`src/rtl/wb_stage_if.sv`:
```
// wb_stage_if: MEM -> WB stage bus.
//   Carries the MEM-stage instruction fields, the stall/flush controls and the
//   write-back results (register-file write port, EX forwarding bus, misalign trap).
//   master: MEM stage / pipeline control side (drives in_*, wb_stall, wb_flush).
//   slave : wb_stage_pipe (drives rf_*, fwd_*, misalign).
// Parameters: DATA_W datapath width, REG_AW register address width.
interface wb_stage_if #(
    parameter int unsigned DATA_W = 32,
    parameter int unsigned REG_AW = 5
);
    logic              in_valid;
    logic              in_regwrite;
    logic [1:0]        in_wb_sel;
    logic [1:0]        in_mem_size;
    logic              in_mem_uns;
    logic [1:0]        in_addr_lo;
    logic [DATA_W-1:0] in_alu;
    logic [DATA_W-1:0] in_mem;
    logic [DATA_W-1:0] in_link;
    logic [REG_AW-1:0] in_rd;
    logic              wb_stall;
    logic              wb_flush;

    logic              rf_we;
    logic [REG_AW-1:0] rf_waddr;
    logic [DATA_W-1:0] rf_wdata;
    logic              fwd_valid;
    logic [REG_AW-1:0] fwd_rd;
    logic [DATA_W-1:0] fwd_data;
    logic              misalign;

    modport master (
        output in_valid, in_regwrite, in_wb_sel, in_mem_size, in_mem_uns, in_addr_lo,
        output in_alu, in_mem, in_link, in_rd, wb_stall, wb_flush,
        input  rf_we, rf_waddr, rf_wdata, fwd_valid, fwd_rd, fwd_data, misalign
    );

    modport slave (
        input  in_valid, in_regwrite, in_wb_sel, in_mem_size, in_mem_uns, in_addr_lo,
        input  in_alu, in_mem, in_link, in_rd, wb_stall, wb_flush,
        output rf_we, rf_waddr, rf_wdata, fwd_valid, fwd_rd, fwd_data, misalign
    );
endinterface

```
`src/rtl/wb_stage_pipe.sv`:
```
// wb_stage_pipe: registered MEM/WB stage plus write-back unit.
//   Captures MEM-stage results, extends loads by size/byte lane (little-endian),
//   selects ALU / memory / link data and drives the register-file write port and
//   the EX forwarding bus. Supports stall, flush, a misaligned-load trap and a
//   single write pulse per instruction across stalls.
// Ports:
//   clk        rising-edge clock
//   rst_n      asynchronous active-low reset
//   bus        wb_stage_if.slave (in_*, wb_stall, wb_flush in; rf_*, fwd_*, misalign out)
//   retire_cnt retired-instruction counter (only with WB_RETIRE_CNT_EN)
// Configuration macro: WB_RETIRE_CNT_EN adds the retire_cnt port and counter.
// Load extension assumes DATA_W == 32.
module wb_stage_pipe #(
    parameter int unsigned DATA_W = 32,
    parameter int unsigned REG_AW = 5,
    parameter int unsigned CNT_W  = 32
) (
    input  logic             clk,
    input  logic             rst_n,
    wb_stage_if.slave        bus
`ifdef WB_RETIRE_CNT_EN
    ,
    output logic [CNT_W-1:0] retire_cnt
`endif
);
    localparam logic [1:0] SelAlu  = 2'b00;
    localparam logic [1:0] SelMem  = 2'b01;
    localparam logic [1:0] SelLink = 2'b10;

    localparam logic [1:0] SizeByte = 2'b00;
    localparam logic [1:0] SizeHalf = 2'b01;

    logic              valid_q;
    logic              fired_q;
    logic              regwrite_q;
    logic [1:0]        sel_q;
    logic [1:0]        size_q;
    logic              uns_q;
    logic [1:0]        addr_q;
    logic [DATA_W-1:0] alu_q;
    logic [DATA_W-1:0] mem_q;
    logic [DATA_W-1:0] link_q;
    logic [REG_AW-1:0] rd_q;

    // Priority: flush > stall > load.
    always_ff @(posedge clk or negedge rst_n) begin
        if (!rst_n) begin
            valid_q    <= 1'b0;
            fired_q    <= 1'b0;
            regwrite_q <= 1'b0;
            sel_q      <= '0;
            size_q     <= '0;
            uns_q      <= 1'b0;
            addr_q     <= '0;
            alu_q      <= '0;
            mem_q      <= '0;
            link_q     <= '0;
            rd_q       <= '0;
        end else if (bus.wb_flush) begin
            valid_q <= 1'b0;
            fired_q <= 1'b0;
        end else if (bus.wb_stall) begin
            // The held instruction has already had its one cycle on the write port.
            if (valid_q) begin
                fired_q <= 1'b1;
            end
        end else begin
            valid_q    <= bus.in_valid;
            fired_q    <= 1'b0;
            regwrite_q <= bus.in_regwrite;
            sel_q      <= bus.in_wb_sel;
            size_q     <= bus.in_mem_size;
            uns_q      <= bus.in_mem_uns;
            addr_q     <= bus.in_addr_lo;
            alu_q      <= bus.in_alu;
            mem_q      <= bus.in_mem;
            link_q     <= bus.in_link;
            rd_q       <= bus.in_rd;
        end
    end

    logic is_mem;
    logic misalign_cond;
    logic writes_reg;

    // Size 11 is treated as a word access.
    assign is_mem        = (sel_q == SelMem);
    assign misalign_cond = is_mem &
                           (((size_q == SizeHalf) & addr_q[0]) |
                            (size_q[1] & (addr_q != 2'b00)));
    assign writes_reg    = valid_q & regwrite_q & (rd_q != '0);

    logic [7:0]        byte_lane;
    logic [15:0]       half_lane;
    logic [DATA_W-1:0] load_ext;

    always_comb begin
        byte_lane = 8'h00;
        half_lane = addr_q[1] ? mem_q[31:16] : mem_q[15:0];
        load_ext  = mem_q;
        unique case (addr_q)
            2'b00: byte_lane = mem_q[7:0];
            2'b01: byte_lane = mem_q[15:8];
            2'b10: byte_lane = mem_q[23:16];
            2'b11: byte_lane = mem_q[31:24];
            default: byte_lane = mem_q[7:0];
        endcase
        if (size_q == SizeByte) begin
            load_ext = {{(DATA_W-8){byte_lane[7] & ~uns_q}}, byte_lane};
        end else if (size_q == SizeHalf) begin
            load_ext = {{(DATA_W-16){half_lane[15] & ~uns_q}}, half_lane};
        end
    end

    logic [DATA_W-1:0] wdata;

    always_comb begin
        wdata = alu_q;
        case (sel_q)
            SelAlu:  wdata = alu_q;
            SelMem:  wdata = load_ext;
            SelLink: wdata = link_q;
            default: wdata = alu_q;  // reserved encoding behaves as ALU
        endcase
    end

    assign bus.rf_we     = writes_reg & ~fired_q & ~misalign_cond;
    assign bus.rf_waddr  = rd_q;
    assign bus.rf_wdata  = wdata;
    assign bus.fwd_valid = writes_reg & ~misalign_cond;
    assign bus.fwd_rd    = rd_q;
    assign bus.fwd_data  = wdata;
    assign bus.misalign  = valid_q & misalign_cond & ~fired_q;

`ifdef WB_RETIRE_CNT_EN
    logic [CNT_W-1:0] retire_cnt_q;

    // Counts every retiring instruction, including non-writing ones; trapped loads excluded.
    always_ff @(posedge clk or negedge rst_n) begin
        if (!rst_n) begin
            retire_cnt_q <= '0;
        end else if (valid_q & ~fired_q & ~bus.misalign) begin
            retire_cnt_q <= retire_cnt_q + CNT_W'(1);
        end
    end

    assign retire_cnt = retire_cnt_q;
`endif
endmodule
```
`src/flat_wrapper.sv`:
```
// flat-port wrapper written by rule: the top's interface ports become plain ports
module wb_stage_pipe_flat 
#(
    parameter int unsigned DATA_W = 32,
    parameter int unsigned REG_AW = 5,
    parameter int unsigned CNT_W  = 32
)
  (clk, rst_n, bus_in_valid, bus_in_regwrite, bus_in_wb_sel, bus_in_mem_size, bus_in_mem_uns, bus_in_addr_lo, bus_in_alu, bus_in_mem, bus_in_link, bus_in_rd, bus_wb_stall, bus_wb_flush, bus_rf_we, bus_rf_waddr, bus_rf_wdata, bus_fwd_valid, bus_fwd_rd, bus_fwd_data, bus_misalign);
  wb_stage_if #(.DATA_W(DATA_W), .REG_AW(REG_AW)) bus_i ();
  input  logic clk;
  input  logic rst_n;
  input wire logic [$bits(bus_i.in_valid)-1:0] bus_in_valid;
  input wire logic [$bits(bus_i.in_regwrite)-1:0] bus_in_regwrite;
  input wire logic [$bits(bus_i.in_wb_sel)-1:0] bus_in_wb_sel;
  input wire logic [$bits(bus_i.in_mem_size)-1:0] bus_in_mem_size;
  input wire logic [$bits(bus_i.in_mem_uns)-1:0] bus_in_mem_uns;
  input wire logic [$bits(bus_i.in_addr_lo)-1:0] bus_in_addr_lo;
  input wire logic [$bits(bus_i.in_alu)-1:0] bus_in_alu;
  input wire logic [$bits(bus_i.in_mem)-1:0] bus_in_mem;
  input wire logic [$bits(bus_i.in_link)-1:0] bus_in_link;
  input wire logic [$bits(bus_i.in_rd)-1:0] bus_in_rd;
  input wire logic [$bits(bus_i.wb_stall)-1:0] bus_wb_stall;
  input wire logic [$bits(bus_i.wb_flush)-1:0] bus_wb_flush;
  output wire logic [$bits(bus_i.rf_we)-1:0] bus_rf_we;
  output wire logic [$bits(bus_i.rf_waddr)-1:0] bus_rf_waddr;
  output wire logic [$bits(bus_i.rf_wdata)-1:0] bus_rf_wdata;
  output wire logic [$bits(bus_i.fwd_valid)-1:0] bus_fwd_valid;
  output wire logic [$bits(bus_i.fwd_rd)-1:0] bus_fwd_rd;
  output wire logic [$bits(bus_i.fwd_data)-1:0] bus_fwd_data;
  output wire logic [$bits(bus_i.misalign)-1:0] bus_misalign;
  assign bus_i.in_valid = bus_in_valid;
  assign bus_i.in_regwrite = bus_in_regwrite;
  assign bus_i.in_wb_sel = bus_in_wb_sel;
  assign bus_i.in_mem_size = bus_in_mem_size;
  assign bus_i.in_mem_uns = bus_in_mem_uns;
  assign bus_i.in_addr_lo = bus_in_addr_lo;
  assign bus_i.in_alu = bus_in_alu;
  assign bus_i.in_mem = bus_in_mem;
  assign bus_i.in_link = bus_in_link;
  assign bus_i.in_rd = bus_in_rd;
  assign bus_i.wb_stall = bus_wb_stall;
  assign bus_i.wb_flush = bus_wb_flush;
  assign bus_rf_we = bus_i.rf_we;
  assign bus_rf_waddr = bus_i.rf_waddr;
  assign bus_rf_wdata = bus_i.rf_wdata;
  assign bus_fwd_valid = bus_i.fwd_valid;
  assign bus_fwd_rd = bus_i.fwd_rd;
  assign bus_fwd_data = bus_i.fwd_data;
  assign bus_misalign = bus_i.misalign;
  wb_stage_pipe #(.DATA_W(DATA_W), .REG_AW(REG_AW), .CNT_W(CNT_W)) u_core (.clk(clk), .rst_n(rst_n), .bus(bus_i));
endmodule
```
`config.mk`:
```
export PLATFORM = ihp-sg13g2
export DESIGN_NAME = wb_stage_pipe_flat
export DESIGN_NICKNAME = d
export VERILOG_FILES = /design/src/rtl/wb_stage_if.sv /design/src/rtl/wb_stage_pipe.sv /design/src/flat_wrapper.sv
export SDC_FILE = /design/constraint.sdc
export NUM_CORES = 1
export LEC_CHECK = 0
export ABC_AREA = 1
export BUFFER_PORTS_ARGS = -buffer_cell sg13g2_buf_2
export CAP_MARGIN = 20
export CORE_MARGIN = 20
export CORE_UTILIZATION = 40
export DETAILED_ROUTE_END_ITERATION = 10
export PLACE_DENSITY = 0.67
export SYNTH_ARGS = -nofsm -noshare
export SYNTH_HDL_FRONTEND = slang
export SYNTH_SLANG_ARGS = --single-unit
```
`constraint.sdc`:
```
create_clock -name clk -period 2 [get_ports clk]
set_clock_uncertainty 0.2 [all_clocks]
set_input_delay 0.3 -clock clk [delete_from_list [all_inputs] [get_ports clk]]
set_output_delay 0.3 -clock clk [all_outputs]
set_load 0.01 [all_outputs]
```
==> results.toml, run 1 <==
[layout]
drive_gt1_share_pct = 28.37
layout_commonest_cell = "buf_2"
antenna_cells = 0
syn_to_final_growth_pct = 41.22
fin_nets = 1088
final_cell_mix = "buf_2 (211), nand2_1 (151), dlygate4sd3_1 (112)"
fin_area_um2 = 15090
multi_input_area_um2 = 4431
nFillCells = 1327
regArea_um2 = 5443

[global_routing]
grt_antenna_before_repair = 0
grt_start_max_net_pins = 17
grt_pass1_wl_um = 40720
gr-total-overflow = 0
grt_usage_pct = 8.755
grt_pass1_vias = 5750

[critical_path]
crit_required_ns = 1.50
crit_chain = "inv_1 > nor2_2 > nand2_2 > buf_4 > nand2_1 > nand2_1 > a21oi_2 > nand3_1 > buf_2"
r2r-start = "u_core.valid_q$_DFFE_PN0P_"
crit_type = "reg -> out"
start_kind = "register"
path_buf_inv = 3
cp_data_arrival_time_ns = 1.41
critical-path-max-stage-delay_ns = 0.20
endpoint_kind = "output port"
slowest_stage = "dfrbpq_1"
startpoint = "u_core.size_q[0]$_DFFE_PN0P_"
crit_path_max_fanout = 7
path_common_cell = "nand2_1"
crit_family = "simple AND/OR/NAND/NOR gates"

[placement]
pre_cts_ws_ns = 0.2541
place.gp.congestion = 0.5994
placed_area_um2 = 12330
dp_hpwl_um = 21010
port-buffer-count = 190

[synthesis]
synth.distinct_cells = 24
syn_nets = 757
synth_area_um2 = 10680
syn-mean-instance-area_um2 = 16.61
ys_warn_count = 1
syn_inst = 643
ys_seq_elements = 111
yosysSeqAreaShare_pct = 50.91

[clock_tree]
clk_latency_ns = 0.29
cts_root_buf = "buf_8"
cts_made_buffers = 17
htree_levels = 4
clk_path_buf_depth = 2
numClockSinks = 111
cts_tree = "built"
clk_pin_slew_worst_paths_ns = 0.03

[status]
violations = "max-fanout violations"
status = "finished with violations"

[floorplan]
design.core.area_um2 = 25910
pin_count = 191
taps = 0
initial_core_util_pct = 41.23
die_area_um2 = 41380
row_count = 42
die_width_um = 203.4
die_y_um = 203.4

[min_path]
hp-class = "in -> reg"
worstHoldStart = "bus_in_mem[21]"

[timing]
drv_fanout = 1
maxSlewHeadroom_pct = 89.91
hold_violations = 0
final_max_slew_viol_count = 0
fmax_mhz = 523.6
setup_viol = 0
min_period_ns = 1.910
tightest_slew_ns = 0.2529
period_share_pct = 95.50
fin_ws_ns = 0.09010

[power_and_ir_drop]
p_per_area_nw_per_um2 = 446.6
p_total_mw = 6.738
p_leak_nw = 811.8
vdd_drop_max_mv = 4.688

[route]
wire_per_inst_um = 28.15
antenna_left = 0
drc_errors = 0
vias = 5333
first_iter_violations = 145
finalWirelength_um = 27390
firstDrtPassIters = 4
viasPerCell = 5.481

[run]
cap_violations = 0
-- registers in the layout, summed over array words and instances (netlist names), 2 cells and up --
register,flops
u_core.sel_q,2
u_core.link_q,32
u_core.addr_q,2
u_core.bus.fwd_rd,5
u_core.size_q,2
u_core.mem_q,32
u_core.alu_q,32
-- power breakdown --
group | internal, mW | switching, mW | total (mW)
combinational | 0.748 | 0.708 | 1.46
sequential | 3.34 | 0.133 | 3.48
clock | 1.20 | 0.607 | 1.81
total | 5.29 | 1.45 | 6.74
-- per-stage QoR --
step	TNS (ns)	hold slack, ns	utilization (%)	std cells
global route	-0.6007	0.004489	58.23	973
detailed placement	0	0.1092	47.61	833
global placement	0	0.1070	47.61	833
finish	0	0.02000	58.23	973
CTS	0	0.004745	57.51	962
floorplan	0	0.08782	-	643
-- what timing repair did --
| item | 4_1_cts | 5_1_grt |
|---|---|---|
| resized for setup | 3 | 25 |
| endpoints found under the setup margin | 51 | 62 |
| hold buffers | 109 | 3 |
| setup buffers | 3 | 8 |
| pin swaps | 2 | 5 |
| endpoints found under the hold margin | 107 | 3 |
-- cell type report --
cell class	count	share of cell area, %
Sequential cell	111	36.08
Multi-Input combinational cell	424	29.37
Timing Repair Buffer	386	28.24
Clock buffer	17	4.967
Inverter	34	1.311
Clock inverter	1	0.03608
-- cell families (layout without fill, tap and decap cells) --
logic type             Yosys count  count (layout)  synth area share (%)
AO/OA/AOI/OAI                   65              65                 6.036
AND/OR/NAND/NOR                275             275                 20.94
flip-flops                     111             111                 50.91
multiplexers                    84              84                 14.27
buffers and inverters          108             438                 7.847
-- worst paths after layout --
kind	endpoint	cells past startpoint	slack, ns
worst max-delay path	bus_rf_wdata[15]	9	0.09
worst min-delay path	u_core.mem_q[21]$_DFFE_PN0P_	2	0.02
worst max register to register	u_core.valid_q$_DFFE_PN0P_	3	0.93
worst min register to register	u_core.alu_q[5]$_DFFE_PN0P_	1	0.11
max in group asynchronous	u_core.mem_q[13]$_DFFE_PN0P_	3	1.00
min in group asynchronous	u_core.alu_q[29]$_DFFE_PN0P_	1	0.06
-- worst reg2reg max path, delay by kind of cell (launching register included) --
family / cells / stage delay, ns
buffers and inverters: 1 / 0.37
flip-flops: 1 / 0.20
AND/OR/NAND/NOR: 2 / 0.18
-- Yosys cell counts --
library cell,count,share of area [%]
buf_8,3,0.66
nand2b_1,7,0.59
nor2_1,33,2.2
a21oi_1,5,0.42
buf_1,53,3.6
nand4_1,1,0.10
nand2_2,12,1.2
nor2b_1,13,1.1
buf_4,4,0.54
o21ai_1,29,2.5
nor3_2,2,0.31
nor2_2,3,0.31
nand3_1,31,2.6
dfrbpq_1,111,51
inv_4,1,0.10
and2_1,1,0.085
inv_2,4,0.27
nor2b_2,10,1.2
nand2_1,153,10
mux2_1,84,14
a22oi_1,31,3.1
nor3_1,9,0.76
inv_1,29,1.5
buf_2,14,1.2
-- metal layers --
metal | vias up | routed length [um] | track usage (%)
Metal1 | 2846 | - | -
Metal3 | 90 | 12430 | 14.30
Metal4 | 0 | 773 | 0.1487
Metal2 | 2397 | 14190 | 21.36
Metal5 | - | 0 | 0
(Power assumes the default switching activity.)
==> run 2: changes to the inputs <==
==> constraint.sdc (replaced) <==
create_clock -name clk -period 2 [get_ports clk]
set_clock_uncertainty 0.2 [all_clocks]
set_input_delay 0.3 -clock clk [delete_from_list [all_inputs] [get_ports clk]]
set_output_delay 0.3 -clock clk [all_outputs]
set_load 0.005 [all_outputs]
==> results.toml, run 2 (synthesis results as in run 1) <==
[clock_tree]
numClockSinks = 111
htree_levels = 4
clk_latency_ns = 0.30
cts_tree = "built"
cts_root_buf = "buf_8"
cts_made_buffers = 17
clk_pin_slew_worst_paths_ns = 0.03
clk_path_buf_depth = 2

[route]
firstDrtPassIters = 4
vias = 5393
first_iter_violations = 205
wire_per_inst_um = 28.58
drc_errors = 0
finalWirelength_um = 27920
antenna_left = 0
viasPerCell = 5.520

[timing]
maxSlewHeadroom_pct = 90.23
min_period_ns = 1.907
fin_ws_ns = 0.09329
period_share_pct = 95.34
tightest_slew_ns = 0.2451
drv_fanout = 1
final_max_slew_viol_count = 0
timing.hold.ws_ns = 0.02913
setup_viol = 0
fmax_mhz = 524.5
hold_violations = 0

[critical_path]
start_kind = "register"
crit_family = "buffers and inverters"
crit_path_max_fanout = 5
crit_chain = "inv_1 > nor2_1 > nor2_2 > buf_1 > buf_1 > a22oi_1 > nor2b_2 > nand2_2 > buf_2"
critical-path-max-stage-delay_ns = 0.19
crit_required_ns = 1.50
crit_type = "reg -> out"
path_common_cell = "buf_1"
endpoint_kind = "output port"
cp_data_arrival_time_ns = 1.41
path_buf_inv = 4
slowest_stage = "dfrbpq_1"

[layout]
multi_input_area_um2 = 4422
antenna_cells = 0
final_cell_mix = "buf_2 (206), nand2_1 (151), dlygate4sd3_1 (113)"
fin_nets = 1092
reg_top3 = "u_core.alu_q (32), u_core.link_q (32), u_core.mem_q (32)"
fin_area_um2 = 15130
regArea_um2 = 5443
nFillCells = 1344
layout_commonest_cell = "buf_2"
syn_to_final_growth_pct = 41.59
drive_gt1_share_pct = 27.43
utilization_pct = 58.38

[power_and_ir_drop]
p_total_mw = 6.686
vdd_drop_max_mv = 4.954
p_per_area_nw_per_um2 = 442.0
p_leak_nw = 805.5

[placement]
port-buffer-count = 190
placed_area_um2 = 12380
dp_hpwl_um = 21270
pre_cts_ws_ns = 0.1974
place.gp.congestion = 0.5970

[floorplan]
die_width_um = 203.4
design.core.area_um2 = 25910
die_area_um2 = 41380
initial_core_util_pct = 41.23
die_y_um = 203.4
taps = 0
pin_count = 191
row_count = 42

[global_routing]
grt_antenna_before_repair = 0
gr-total-overflow = 0
grt_usage_pct = 8.916
grt_pass1_wl_um = 41680
grt_pass1_vias = 5857
grt_start_max_net_pins = 17

[status]
status = "finished with violations"
violations = "max-fanout violations"

[run]
cap_violations = 0

[min_path]
hp-class = "in -> async"
-- run 2: cell count changes in the layout (fill, tap and decap cells not counted), sizes merged --
cell / previous run / this run
buf: 291 / 294
dlygate4sd3: 112 / 113
-- run 2: final cells by class --
class / instances / share of cell area (%)
clock buffer: 17 / 4.954
clock inverter: 1 / 0.03598
inverter: 34 / 1.307
multi-input combinational: 424 / 29.23
sequential: 111 / 35.98
timing repair buffer: 390 / 28.49
-- run 2: report_power, final --
part	internal, mW	total [mW]	switching, mW
Combinational	0.744	1.38	0.639
Sequential	3.34	3.48	0.139
Clock	1.20	1.82	0.622
Total	5.29	6.69	1.40
-- run 2: worst reg2reg max path, stage delays in order, from the launching register on --
cell,delay [ns]
dfrbpq_1,0.21
nand3_1,0.12
nand2_1,0.06
dlygate4sd3_1,0.37
-- run 2: worst paths after layout --
check	startpoint	to	slack [ns]	cells after the start
setup / recovery	u_core.sel_q[1]$_DFFE_PN0P_	bus_fwd_data[26]	0.09	9
hold / removal	rst_n	u_core.fired_q$_DFFE_PN0P_	0.03	1
hold reg to reg	u_core.link_q[21]$_DFFE_PN0P_	u_core.link_q[21]$_DFFE_PN0P_	0.12	1
setup reg to reg	u_core.valid_q$_DFFE_PN0P_	u_core.valid_q$_DFFE_PN0P_	0.92	3
min in group clk	bus_wb_flush	u_core.fired_q$_DFFE_PN0P_	0.04	4
max in group asynchronous	rst_n	u_core.link_q[0]$_DFFE_PN0P_	0.96	4
-- run 2: timing repair --
item	4_1_cts	5_1_grt
pin swaps	1	8
hold buffers	113	0
setup endpoints to repair	48	64
gates cloned	0	0
endpoints found under the hold margin	111	0
setup buffers	1	9
resized for setup	7	12
-- run 2: per-stage QoR --
step                      instances  TNS [ns]
final                           977         0
after global routing            977  -0.01762
after CTS                       969         0
after detailed placement        837         0
after global placement          837         0
after floorplan                 643         0
-- run 2: per-layer routing --
| layer | vias to the layer above | GRT usage [%] | part of all wire, % | wire length [um] |
|---|---|---|---|---|
| Metal5 | - | 0 | 0 | 0 |
| Metal4 | 0 | 0.1593 | 3.3 | 934 |
| Metal3 | 105 | 14.46 | 45 | 12450 |
| Metal2 | 2445 | 21.87 | 52 | 14540 |
| Metal1 | 2843 | - | - | - |
==> run 3: changes to the inputs <==
--- a/config.mk
+++ b/config.mk
@@ -13,4 +13,5 @@
 export DETAILED_ROUTE_END_ITERATION = 10
 export PLACE_DENSITY = 0.67
+export REMOVE_ABC_BUFFERS = 1
 export SYNTH_ARGS = -nofsm -noshare
 export SYNTH_HDL_FRONTEND = slang
==> constraint.sdc (replaced) <==
create_clock -name clk -period 2 [get_ports clk]
set_clock_uncertainty 0.2 [all_clocks]
set_input_delay 0.4 -clock clk [delete_from_list [all_inputs] [get_ports clk]]
set_output_delay 0.4 -clock clk [all_outputs]
set_load 0.01 [all_outputs]
==> results.toml, run 3 (synthesis results as in run 1) <==
[route]
first_iter_violations = 154
viasPerCell = 5.475
drc_errors = 0
finalWirelength_um = 24600
wire_per_inst_um = 28.12
firstDrtPassIters = 5
antenna_left = 0
vias = 4791

[layout]
utilization_pct = 53.03
fin_area_um2 = 13740
layout_commonest_cell = "buf_2"
drive_gt1_share_pct = 36.11
reg_top3 = "u_core.alu_q (32), u_core.link_q (32), u_core.mem_q (32)"
fin_nets = 990
final_cell_mix = "buf_2 (205), nand2_1 (129), dfrbpq_1 (106)"
nFillCells = 1458
syn_to_final_growth_pct = 28.62
antenna_cells = 0

[floorplan]
row_count = 42
die_area_um2 = 41380
taps = 0
design.core.area_um2 = 25910
die_y_um = 203.4
die_width_um = 203.4
initial_core_util_pct = 41.23
pin_count = 191

[critical_path]
crit_path_max_fanout = 8
crit_required_ns = 1.40
crit_type = "reg -> out"
crit_chain = "buf_8 > nor2_2 > nand2_1 > nand2_1 > nor2_2 > nor3_2 > buf_8 > buf_1 > nor2b_2 > nand2_2 > buf_2"
cp_data_arrival_time_ns = 1.32
endpoint_kind = "output port"
slowest_stage = "dfrbpq_2"
worst_r2r_path_depth = 2
start_kind = "register"
critical-path-max-stage-delay_ns = 0.23

[clock_tree]
cts_made_buffers = 17
hold_buffers = 0
clk_path_buf_depth = 2
clk_latency_ns = 0.29
numClockSinks = 111
clk_pin_slew_worst_paths_ns = 0.03
cts_tree = "built"
htree_levels = 4
cts_root_buf = "buf_8"

[timing]
maxSlewHeadroom_pct = 90.67
rsz0062_at_grt = "yes"
min_period_ns = 1.920
final_max_slew_viol_count = 0
hold_violations = 0
fmax_mhz = 520.9
period_share_pct = 95.98
setup_viol = 0
tightest_slew_ns = 0.2339
drv_fanout = 1
setup_tns_ns = 0

[global_routing]
gr-total-overflow = 0
grt_pass1_vias = 5118
grt_start_max_net_pins = 17
grt_pass1_wl_um = 36290
grt_usage_pct = 7.805
grt_antenna_before_repair = 0

[power_and_ir_drop]
vdd_drop_max_mv = 7.800
cell_internal_pwr_mw = 5.267
p_leak_nw = 861.0
p_per_area_nw_per_um2 = 486.4
pwr-share-comb_pct = 21.0
p_clk_share_pct = 27.1
p_switching_mw = 1.417
sequentialPowerShare_pct = 51.9
p_total_mw = 6.684
p_sw_share_pct = 21.19

[min_path]
hold_depth = 3
hp-class = "in -> reg"

[placement]
port-buffer-count = 190
dp_hpwl_um = 20200
placed_area_um2 = 12500
place.gp.congestion = 0.5707

[status]
status = "finished with violations"
violations = "max-fanout violations"

[run]
cap_violations = 0
run 3: layout make-up:
cell class | instances | area [um2] | area share, %
inverter | 34 | 203.2 | 1.479
clock buffer | 17 | 749.3 | 5.454
sequential | 111 | 5447 | 39.64
multi-input combinational | 424 | 4520 | 32.89
clock inverter | 1 | 5.443 | 0.03961
timing repair buffer | 288 | 2816 | 20.49
run 3: path summary, 6_finish.rpt:
path,startpoint,endpoint,slack (ns)
min in group asynchronous,rst_n,u_core.sel_q[0]$_DFFE_PN0P_,0.15
hold reg to reg,u_core.alu_q[15]$_DFFE_PN0P_,u_core.alu_q[15]$_DFFE_PN0P_,0.11
setup reg to reg,u_core.addr_q[1]$_DFFE_PN0P_,u_core.addr_q[1]$_DFFE_PN0P_,1.25
setup / recovery,u_core.addr_q[1]$_DFFE_PN0P_,bus_fwd_data[21],0.08
max in group asynchronous,rst_n,u_core.mem_q[9]$_DFFE_PN0P_,0.93
hold / removal,bus_in_valid,u_core.valid_q$_DFFE_PN0P_,0.07
run 3: stage by stage:
step,setup slack (ns),hold WS [ns],std cells
final,0.08033,0.06879,875
after global routing,-0.03748,0.04220,875
after floorplan,-2.746,0.08782,569
after global placement,0.1836,0.09798,841
after CTS,0.003820,0.04230,865
after detailed placement,0.1375,0.1093,841
run 3: critical path: cells and delay by family (launching register included):
| kind | cells | cell delay, ns |
|---|---|---|
| buffers and inverters | 4 | 0.40 |
| DFF | 1 | 0.23 |
| and+or+nand+nor | 7 | 0.40 |
run 3: power groups by stage:
| stage | sequential (mW) | clock, mW | combinational [mW] |
|---|---|---|---|
| 5_1_grt | 3.49 | 1.93 | 1.54 |
| 2_1_floorplan | 3.46 | 0 | 0.754 |
| 6_report | 3.47 | 1.81 | 1.41 |
| 4_1_cts | 3.46 | 1.85 | 1.31 |
| 3_3_place_gp | 3.48 | 0 | 1.28 |
| 3_5_place_dp | 3.49 | 0 | 1.29 |
run 3: routing by layer:
metal	global-route usage [%]	routed length [um]	vias to the layer above
Metal1	-	-	2638
Metal2	18.73	12730	2075
Metal3	13.09	11370	78
Metal4	0	502	0
Metal5	0	0	-
run 3: what timing repair did:
| item | in CTS | in global routing |
|---|---|---|
| setup endpoints to repair | 64 | 65 |
| pin swaps | 3 | 15 |
| gates resized for setup | 14 | 58 |
| setup buffers | 7 | 10 |
| endpoints found under the hold margin | 0 | 0 |
